[src/rtl/serial_ring_pkg.sv]
// Shared constants and state encoding for the serial word ring feeder.
// Bit-phase geometry matches the 8-bit serial ring buffer.
package serial_ring_pkg;

    localparam int BITS_PER_WORD = 8;
    localparam int PHASE_W = 3;
    localparam logic [PHASE_W-1:0] PHASE_LAST = 3'd7;

    typedef enum logic [1:0] {
        IDLE,
        ARMED,
        LOAD
    } state_e;

endpackage

[src/rtl/byte_fifo.sv]
// Small synchronous byte FIFO; read data is valid whenever not empty.
// A push while full is refused even when a pop happens on the same edge.
module byte_fifo #(
    parameter int DEPTH = 4,
    parameter int WIDTH = 8
) (
    input  logic             clk,
    input  logic             reset,
    input  logic             push,
    input  logic [WIDTH-1:0] din,
    input  logic             pop,
    output logic [WIDTH-1:0] dout,
    output logic             full,
    output logic             empty
);

    localparam int AW = $clog2(DEPTH);

    logic [AW-1:0]    wptr_q, wptr_d;
    logic [AW-1:0]    rptr_q, rptr_d;
    logic [AW:0]      cnt_q, cnt_d;
    logic [WIDTH-1:0] mem_q [DEPTH];
    logic [WIDTH-1:0] mem_d [DEPTH];
    logic             do_push;
    logic             do_pop;

    assign full  = (cnt_q == (AW+1)'(DEPTH));
    assign empty = (cnt_q == '0);
    assign dout  = mem_q[rptr_q];

    assign do_push = push && !full;
    assign do_pop  = pop && !empty;

    always_comb begin
        wptr_d = wptr_q;
        rptr_d = rptr_q;
        cnt_d  = cnt_q;
        mem_d  = mem_q;
        if (do_push) begin
            mem_d[wptr_q] = din;
            wptr_d = wptr_q + AW'(1);
        end
        if (do_pop) begin
            rptr_d = rptr_q + AW'(1);
        end
        if (do_push && !do_pop) begin
            cnt_d = cnt_q + (AW+1)'(1);
        end else if (do_pop && !do_push) begin
            cnt_d = cnt_q - (AW+1)'(1);
        end
    end

    always_ff @(posedge clk) begin
        if (reset) begin
            wptr_q <= '0;
            rptr_q <= '0;
            cnt_q  <= '0;
        end else begin
            wptr_q <= wptr_d;
            rptr_q <= rptr_d;
            cnt_q  <= cnt_d;
        end
    end

    // Storage needs no reset: entries are only read after being written.
    always_ff @(posedge clk) begin
        mem_q <= mem_d;
    end

endmodule

[src/rtl/serial_word_loader.sv]
// Feeds queued bytes bit-serially (LSB first) into the serial word ring,
// one byte per 8-cycle word period over a WORD_COUNT-word load pass.
module serial_word_loader
    import serial_ring_pkg::*;
#(
    parameter int WORD_COUNT = 22,
    parameter int FIFO_DEPTH = 4
) (
    input  logic                          clk,
    input  logic                          reset,
    input  logic [7:0]                    in_data,
    input  logic                          in_valid,
    output logic                          in_ready,
    input  logic                          start,
    output logic                          write,
    output logic                          din,
    output logic [PHASE_W-1:0]            phase,
    output logic [$clog2(WORD_COUNT)-1:0] slot,
    output logic                          busy,
    output logic                          done,
    output logic                          underrun
);

    localparam int SLOT_W = $clog2(WORD_COUNT);
    localparam logic [SLOT_W-1:0] SLOT_LAST = SLOT_W'(WORD_COUNT - 1);

    state_e                   state_q, state_d;
    logic [PHASE_W-1:0]       phase_q, phase_d;
    logic [SLOT_W-1:0]        slot_q, slot_d;
    logic [BITS_PER_WORD-1:0] shreg_q, shreg_d;
    logic                     wr_act_q, wr_act_d;
    logic                     underrun_q, underrun_d;
    logic                     done_q, done_d;

    logic                     boundary;
    logic                     load_word;
    logic                     fifo_pop;
    logic                     fifo_full;
    logic                     fifo_empty;
    logic [7:0]               fifo_dout;

    byte_fifo #(
        .DEPTH(FIFO_DEPTH),
        .WIDTH(8)
    ) u_fifo (
        .clk  (clk),
        .reset(reset),
        .push (in_valid),
        .din  (in_data),
        .pop  (fifo_pop),
        .dout (fifo_dout),
        .full (fifo_full),
        .empty(fifo_empty)
    );

    assign boundary = (phase_q == PHASE_LAST);

    always_comb begin
        phase_d    = phase_q + PHASE_W'(1);
        state_d    = state_q;
        slot_d     = slot_q;
        shreg_d    = shreg_q;
        wr_act_d   = wr_act_q;
        underrun_d = underrun_q;
        done_d     = 1'b0;
        load_word  = 1'b0;
        fifo_pop   = 1'b0;

        unique case (state_q)
            IDLE: begin
                if (start) begin
                    underrun_d = 1'b0;
                    slot_d     = '0;
                    if (boundary) begin
                        state_d   = LOAD;
                        load_word = 1'b1;
                    end else begin
                        state_d = ARMED;
                    end
                end
            end
            ARMED: begin
                if (boundary) begin
                    state_d   = LOAD;
                    slot_d    = '0;
                    load_word = 1'b1;
                end
            end
            LOAD: begin
                if (boundary) begin
                    if (slot_q == SLOT_LAST) begin
                        state_d  = IDLE;
                        slot_d   = '0;
                        wr_act_d = 1'b0;
                        done_d   = 1'b1;
                    end else begin
                        slot_d    = slot_q + SLOT_W'(1);
                        load_word = 1'b1;
                    end
                end
            end
            default: begin
                state_d = IDLE;
            end
        endcase

        // An empty FIFO leaves the word untouched so the ring recirculates it.
        if (load_word) begin
            if (!fifo_empty) begin
                fifo_pop = 1'b1;
                shreg_d  = fifo_dout;
                wr_act_d = 1'b1;
            end else begin
                wr_act_d   = 1'b0;
                underrun_d = 1'b1;
            end
        end
    end

    always_ff @(posedge clk) begin
        if (reset) begin
            state_q    <= IDLE;
            phase_q    <= '0;
            slot_q     <= '0;
            shreg_q    <= '0;
            wr_act_q   <= 1'b0;
            underrun_q <= 1'b0;
            done_q     <= 1'b0;
        end else begin
            state_q    <= state_d;
            phase_q    <= phase_d;
            slot_q     <= slot_d;
            shreg_q    <= shreg_d;
            wr_act_q   <= wr_act_d;
            underrun_q <= underrun_d;
            done_q     <= done_d;
        end
    end

    assign in_ready = !fifo_full;
    assign write    = wr_act_q;
    assign din      = wr_act_q ? shreg_q[phase_q] : 1'b0;
    assign phase    = phase_q;
    assign slot     = slot_q;
    assign busy     = (state_q != IDLE);
    assign done     = done_q;
    assign underrun = underrun_q;

endmodule

[config.mk]
export PLATFORM = asap7
export DESIGN_NAME = serial_word_loader
export DESIGN_NICKNAME = d
export VERILOG_FILES = /design/src/rtl/serial_ring_pkg.sv /design/src/rtl/byte_fifo.sv /design/src/rtl/serial_word_loader.sv
export SDC_FILE = /design/constraint.sdc
export NUM_CORES = 1
export LEC_CHECK = 0
export CAP_MARGIN = 5
export CORE_AREA = 1 1 10.8 11
export CORNER = TC
export CTS_CLUSTER_DIAMETER = 20
export DETAILED_ROUTE_END_ITERATION = 8
export DIE_AREA = 0 0 11.8 12
export DONT_BUFFER_PORTS = 1
export PLACE_DENSITY_LB_ADDON = 0.08
export SYNTH_ARGS = -nofsm -noshare
export SYNTH_HDL_FRONTEND = slang
export SYNTH_SLANG_ARGS = --single-unit
export TNS_END_PERCENT = 20
[constraint.sdc]
# times in ps, capacitances in fF
create_clock -name clk -period 345 [get_ports clk]
set_input_delay 34.5 -clock clk [delete_from_list [all_inputs] [get_ports clk]]
set_output_delay 34.5 -clock clk [all_outputs]
set_load 5 [all_outputs]
==> run metrics, run 1 <==
status=finished, final reports clean; R2R cell count=8; Seq/Total Area, Yosys=0.4260; DRT Wirelength=678 um; Worst Tran Pin Value=102.1 ps; CTS resizes=0; initial DRC count=46; WL M3=305 um; die width=11.80 um; largest family of logic cells by synthesized area=simple AND/OR/NAND/NOR gates; Synth Instances=333; TritonCTS sink count=60; Via density=6.050; fin crit period=318.3 ps; CTS tree=built; Starting Density=0.4323; post-synthesis adder-cell area fraction=0; M2 WL=308 um; Die Y=12 um; Worst Hold Class=in -> reg; worst endpoint required time=311 ps; setup_tns=0 ps; # nets final=377; final setup margin=26.75 ps; CP startpoint=phase[1]; ratio of final minimum period to clock period=0.9225; Net Count, Synth=345; # IOs=26; TritonCTS Buffers=9; count of final hold-check violations=0; clock slew at reported path FFs=31 ps; Final HPWL DP=453.6 um; share of layout cells above drive strength 1=0.2764; routability cong.=0.5112; Power Dens Cells=11670 nW/um2; worst r2r dst=u_fifo.mem_q[31]; achievable frequency=3142 MHz; complex-gate fraction of the synthesized area=0.2002; XOR/XNOR share of the synthesized area=0.01988; antenna cell count=0; Worst Setup End Kind=output port; die footprint=141.6 um2; Max Buffers Root-to-Sink=2; Final setup violation count=0; clock root buffer=BUFx2; Clock Skew=5.322 ps; CP Class=reg -> out; largest net degree at the start of global routing=35; # DRC=0; Synth Cell Area=41.07 um2; Congestion Overflow GR=0; Rel. slew slack=0.6808; core area=95.00 um2; Max-Cap Viols=0; crit path launch type=flop; Worst R2R Setup Slack=41 ps; wire per inst=1.537 um; vias in the first global route=2438; Pins Over Slew Limit=0; Worst Setup EP=din; post-synthesis simple-gate area fraction=0.2758; Max VDD drop=0.002268 V; M4 Wirelength=37 um; Yosys warnings=1; Final ANT Viol Nets=0; Setup WS pre-CTS=49.79 ps; port bufs=0; first-pass GRT wire length=1107 um; Netlist cell types=28; RSZ-0062 raised after global routing=false; Leak=38.37 nW; htree depth=3; clock insertion delay at the later pin of the skew report=62 ps; fillers=523; First-pass DRT Iterations=4; Area Overhead vs Synth=12.32%; Reg-to-Reg Start=u_fifo.cnt_q[0]; CP Max Fanout=5; CP arrival=284 ps; GRT Overall Usage=0.06136; flops & latches, synth=60; Avg Synthesized Cell Area=0.1233 um2; fin util=0.4856; row cnt=36; Vias=2668
==> final cells by class <==
type	instances	area, um2	share of cell area
multi-input combinational	213	20.37	0.4415
tap	72	2.100	0.04551
inverter	43	1.895	0.04109
timing repair buffer	38	2.872	0.06226
clock buffer	15	1.400	0.03034
sequential	60	17.50	0.3793
==> Yosys cell counts <==
| master | count | area share |
|---|---|---|
| AND5x1 | 1 | 0.0028 |
| OR2x2 | 4 | 0.0085 |
| INVx1 | 42 | 0.045 |
| NOR3x1 | 1 | 0.0039 |
| BUFx6f | 1 | 0.0035 |
| OAI21x1 | 5 | 0.014 |
| OR4x1 | 2 | 0.0050 |
| OR5x1 | 1 | 0.0028 |
| XNOR2x1 | 1 | 0.0043 |
| AND3x2 | 1 | 0.0025 |
| XNOR2x2 | 3 | 0.012 |
| AND2x2 | 11 | 0.023 |
| AO21x1 | 44 | 0.094 |
| OA21x2 | 6 | 0.015 |
| OR3x1 | 12 | 0.026 |
| NAND2x1 | 33 | 0.070 |
| OA211x2 | 20 | 0.057 |
| AND4x1 | 2 | 0.0050 |
| AOI21x1 | 4 | 0.011 |
| AO211x2 | 1 | 0.0057 |
| AND3x1 | 12 | 0.026 |
| DFFHQNx1 | 60 | 0.43 |
| OAI22x1 | 1 | 0.0035 |
| BUFx2 | 16 | 0.028 |
| INVx2 | 1 | 0.0014 |
| NOR2x1 | 46 | 0.098 |
| OR3x2 | 1 | 0.0025 |
| XOR2x2 | 1 | 0.0039 |
==> worst min-delay path by stage <==
stage | endpoint | slack, ps | cells past startpoint | start
after CTS | u_fifo.rptr_q[0] | 7 | 2 | reset
final | u_fifo.rptr_q[0] | 9 | 2 | reset
after detailed placement | u_fifo.cnt_q[1] | 31 | 1 | reset
after global placement | u_fifo.cnt_q[1] | 31 | 1 | reset
after global routing | u_fifo.rptr_q[0] | 3 | 2 | reset
after floorplan | u_fifo.mem_q[10] | 43 | 1 | in_data[2]
==> metal layers <==
metal | global-route usage | share of wire | vias up
M1 | - | - | 1148
M2 | 0.1412 | 0.45 | 1429
M3 | 0.1092 | 0.45 | 65
M4 | 0.02203 | 0.055 | 26
M5 | 0.03139 | 0.040 | 0
M6 | 0 | 0 | 0
M7 | 0 | 0 | -
==> where the power goes <==
group / internal [mW] / switching, mW
logic: 0.0657 / 0.0465
registers: 0.264 / 0.0285
clock network: 0.0618 / 0.0715
==> critical path, stage by stage (launching register included) <==
cell	delay, ps
DFFHQNx1	69
INVx1	39
OA211x2	51
OR3x1	29
AND3x1	33
==> kinds of logic (layout without fill, tap and decap cells) <==
group,count (synthesis),in the layout
AO/OA/AOI/OAI,81,81
buffers and inverters,60,96
XOR/XNOR,5,5
flip-flops,60,60
AND/OR/NAND/NOR,127,127
==> state kept, by name, indices dropped and copies added (netlist names) <==
signal	count
u_fifo.mem_q	32
shreg_q	8
slot	5
phase	3
u_fifo.cnt_q	3
state_q	2
u_fifo.rptr_q	2
u_fifo.wptr_q	2
done	1
underrun	1
write	1
==> through the flow <==
step / hold WS [ps] / cell area [um2] / power (mW) / cells
2_1_floorplan: 42.70 / 41.07 / 0.3926 / 333
3_3_place_gp: 31.06 / 42.47 / 0.3990 / 395
3_5_place_dp: 30.72 / 42.47 / 0.3991 / 395
4_1_cts: 6.866 / 46.13 / 0.5409 / 441
5_1_grt: 2.876 / 46.13 / 0.5577 / 441
6_report: 8.575 / 46.13 / 0.5385 / 441
==> layout by cell type, fill, tap and decap left out, drive strengths merged, types with 2 or more instances in the layout <==
master	netlist	final
DFFHQN	60	60
BUF	17	53
NOR2	46	46
AO21	44	44
INV	43	43
NAND2	33	33
OA211	20	20
OR3	13	13
AND3	13	13
AND2	11	11
OA21	6	6
OAI21	5	5
OR2	4	4
AOI21	4	4
XNOR2	4	4
AND4	2	2
OR4	2	2
==> repair_timing <==
action,4_1_cts,5_1_grt
endpoints found under the hold margin,44,0
hold buffers,31,0
setup buffers,0,0
No activity file was read; power rests on OpenSTA's default activity.
==> run 2, diff against run 1 <==
Settings changed: HOLD_SLACK_MARGIN set to 2.0, PLACE_DENSITY_LB_ADDON 0.08 to unset, REMOVE_ABC_BUFFERS set to 1.
==> run metrics, run 2 (same netlist as run 1, synthesis figures left out) <==
Finished Layout Cells=441; setup_tns=0 ps; TritonCTS Buffers=9; CP Max Fanout=5; wire per inst=1.474 um; crit path launch type=flop; Rel. slew slack=0.6897; Starting Density=0.4323; die width=11.80 um; DRT Wirelength=650 um; dpl cell area=42.47 um2; TritonCTS sink count=60; ratio of final minimum period to clock period=0.9190; Leak=38.58 nW; count of final hold-check violations=0; design area=46.22 um2; fin crit period=317.1 ps; First-pass DRT Iterations=4; most common cell after layout, fill and taps aside=DFFHQNx1; vias in the first global route=2574; Worst Hold Class=in -> reg; core area=95.00 um2; Max Buffers Root-to-Sink=2; Max-Cap Viols=0; clock insertion delay at the later pin of the skew report=62 ps; worst endpoint required time=311 ps; clock root buffer=BUFx2; first-pass GRT wire length=1102 um; Vias=2649; dpl cells=395; # DRC=0; achievable frequency=3154 MHz; Final setup violation count=0; CTS resizes=0; Final HPWL DP=445.1 um; worst hold slack=9.346 ps; htree depth=3; share of layout cells above drive strength 1=0.2764; largest register by flop count=u_fifo.mem_q; CP arrival=283 ps; M2 WL=288 um; Final ANT Viol Nets=0; most frequent cells in the layout=DFFHQNx1, NOR2x1, AO21x1; Max VDD drop=0.002582 V; Congestion Overflow GR=0; Worst Setup End Kind=output port; CTS tree=built; CP Class=reg -> out; port bufs=0; Via density=6.007; Area Overhead vs Synth=12.53%; WL M3=292 um; Clock Skew=6.370 ps; max reg flops=32; routability cong.=0.5176; Pins Over Slew Limit=0; largest net degree at the start of global routing=34; row cnt=36; initial DRC count=69; M4 Wirelength=48 um; GRT Overall Usage=0.05974; antenna cell count=0; die footprint=141.6 um2; RSZ-0062 raised after global routing=false; clock slew at reported path FFs=30 ps; setup bufs post-CTS=0; Worst Tran Pin Value=99.29 ps; status=finished, final reports clean; # nets final=377; Power Dens Cells=11800 nW/um2; # IOs=26; Die Y=12 um
==> run 2: changes by cell type in the layout (fill, tap and decap cells not counted) <==
cell | previous run | this run
BUFx4f | 4 | 0
BUFx10 | 1 | 3
BUFx2 | 41 | 43
==> run 2: final cells by class <==
cell class | instances | area [um2]
multi-input combinational | 213 | 20.37
clock buffer | 15 | 1.487
fill | 530 | 48.78
tap | 72 | 2.100
timing repair buffer | 38 | 2.872
inverter | 43 | 1.895
sequential | 60 | 17.50
==> run 2: layer usage <==
metal,GRT usage,part of all wire,vias up
M1,-,-,1147
M2,0.1405,0.44,1407
M3,0.1094,0.45,71
M4,0.02431,0.074,24
M5,0.02026,0.031,0
M6,0,0,0
M7,0,0,-
==> run 2: final timing paths <==
| kind | slack (ps) | cells past startpoint | endpoint | start |
|---|---|---|---|---|
| max reg2reg | 44 | 8 | u_fifo.mem_q[24] | u_fifo.cnt_q[1] |
| min | 9 | 2 | shreg_q[3] | reset |
| min reg2reg | 66 | 2 | shreg_q[1] | shreg_q[1] |
| max | 28 | 4 | din | phase[1] |
==> run 2: report_power, final <==
group / switching, mW / total [mW] / internal (mW)
logic: 0.0460 / 0.112 / 0.0658
registers: 0.0286 / 0.293 / 0.264
clock network: 0.0700 / 0.141 / 0.0706
total: 0.145 / 0.545 / 0.401
==> run 2: stage by stage <==
step                total power, mW    util  worst slack (ps)
floorplan                    0.3896       -             8.264
global placement             0.3985  0.4471             53.47
detailed placement           0.3991  0.4471             48.78
CTS                          0.5489  0.4865             25.08
global route                 0.5650  0.4865             14.85
finish                       0.5455  0.4865             27.94
==> run 2: worst max-delay path, stage by stage, from the launching register on <==
cell      delay [ps]
DFFHQNx1          69
INVx1             40
OA211x2           52
OR3x1             29
AND3x1            32
==> run 2: repair_timing <==
item	CTS	global route
hold endpoints to repair	45	0
setup endpoints to repair	0	0
hold buffers	31	0
==> run 3, diff against run 2 <==
Clock period 345 ps to 330 ps, I/O delays scaled along.
==> run metrics, run 3 (same netlist as run 1, synthesis figures left out) <==
design area=46.48 um2; Die Y=12 um; row cnt=36; Worst Setup End Kind=output port; RSZ-0062 raised after global routing=false; htree depth=3; Reg-to-Reg Start=u_fifo.cnt_q[0]; CP max-delay cell=DFFHQNx1; Max Used Layer=M5; antenna cell count=0; Clock Skew=5.071 ps; CP Max Fanout=5; max reg flops=32; status=finished, final reports clean; TritonCTS Buffers=9; Max Buffers Root-to-Sink=2; most frequent cells in the layout=DFFHQNx1, NOR2x1, AO21x1; crit path launch type=flop; Starting Density=0.4323; Worst Hold Class=in -> reg; DRT Wirelength=662 um; wire per inst=1.494 um; CP Class=reg -> out; die footprint=141.6 um2; Area Overhead vs Synth=13.17%; Power Dens Cells=12410 nW/um2; cells along the critical path=INVx1 > OA211x2 > OR3x1 > AND3x1; TritonCTS sink count=60; core area=95.00 um2; clock insertion delay at the later pin of the skew report=61 ps; CP arrival=282 ps; Leak=39.15 nW; worst endpoint required time=297 ps; dpl cell area=42.62 um2; clock slew at reported path FFs=32 ps; routability cong.=0.4905; Final ANT Viol Nets=0; Vias=2685; Worst Tran Pin Value=102.5 ps; CP startpoint=phase[1]; share of layout cells above drive strength 1=0.2803; # IOs=26; fillers=501; Max-Cap Viols=0; final setup margin=14.55 ps; most common cell after layout, fill and taps aside=DFFHQNx1; die width=11.80 um; initial DRC count=43; fin crit period=315.5 ps; clock root buffer=BUFx2; M2 WL=296 um; largest net degree at the start of global routing=35; # DRC=0; count of final hold-check violations=0; # nets final=378; GRT Overall Usage=0.06028; vias in the first global route=2442; Pins Over Slew Limit=0; Congestion Overflow GR=0; ratio of final minimum period to clock period=0.9559; CTS tree=built; Final HPWL DP=439.8 um; dpl cells=396; Max stage delay on crit path=69 ps; Finished Layout Cells=443; fin util=0.4893; M4 Wirelength=43 um; Rel. slew slack=0.6796; Setup WS pre-CTS=36.32 ps; First-pass DRT Iterations=2; WL M3=298 um; Via density=6.061; Hold Crit Start=reset; achievable frequency=3170 MHz; first-pass GRT wire length=1101 um; largest register by flop count=u_fifo.mem_q; Final setup violation count=0; setup bufs post-CTS=0; port bufs=0; Max VDD drop=0.002786 V; overall power=576.7 uW
[run 3: cell count changes in the layout (fill, tap and decap cells not counted)]
cell    before  now
BUFx4f       0    1
BUFx6f       0    1
INVx3        0    2
BUFx2       43   41
[run 3: per-stage QoR]
stage               TNS (ps)  hold WS (ps)
floorplan             -8.257         27.71
finish                     0         7.870
global route               0         4.265
CTS                        0         6.049
global placement           0         29.01
detailed placement         0         29.49
[run 3: repair_timing]
item                                    in CTS  in global routing
hold buffers                                31                  0
gates resized for setup                      0                  0
endpoints found under the setup margin       0                  0
hold endpoints to repair                    45                  0
[run 3: layout make-up]
cell class | instances | area, um2 | area share
sequential | 60 | 17.50 | 0.3764
clock buffer | 14 | 1.458 | 0.03137
clock inverter | 2 | 0.1458 | 0.003137
tap | 72 | 2.100 | 0.04517
timing repair buffer | 39 | 3.018 | 0.06493
inverter | 43 | 1.895 | 0.04078
multi-input combinational | 213 | 20.37 | 0.4382
[run 3: final timing paths]
check                                        end  slack, ps  cells after the start
worst min register to register        shreg_q[3]         65                      2
worst max-delay path                         din         15                      4
worst min-delay path                  shreg_q[1]          8                      2
worst max register to register  u_fifo.mem_q[15]         30                      8
[run 3: report_power, final]
part / switching, mW / internal, mW / total (mW)
Sequential: 0.0303 / 0.276 / 0.307
Clock: 0.0784 / 0.0758 / 0.154
Combinational: 0.0479 / 0.0680 / 0.116
[run 3: worst max-delay path, delay by kind of cell (launching register included)]
family | cells | cell delay, ps
DFF | 1 | 69
and+or+nand+nor | 2 | 61
AOI/OAI and AO/OA | 1 | 51
buffers and inverters | 1 | 39
[run 3: layer usage]
layer  vias up  global-route usage
M7           -                   0
M6           0                   0
M5           0             0.02369
M4          23             0.02517
M3          84              0.1071
M2        1428              0.1423
M1        1150                   -
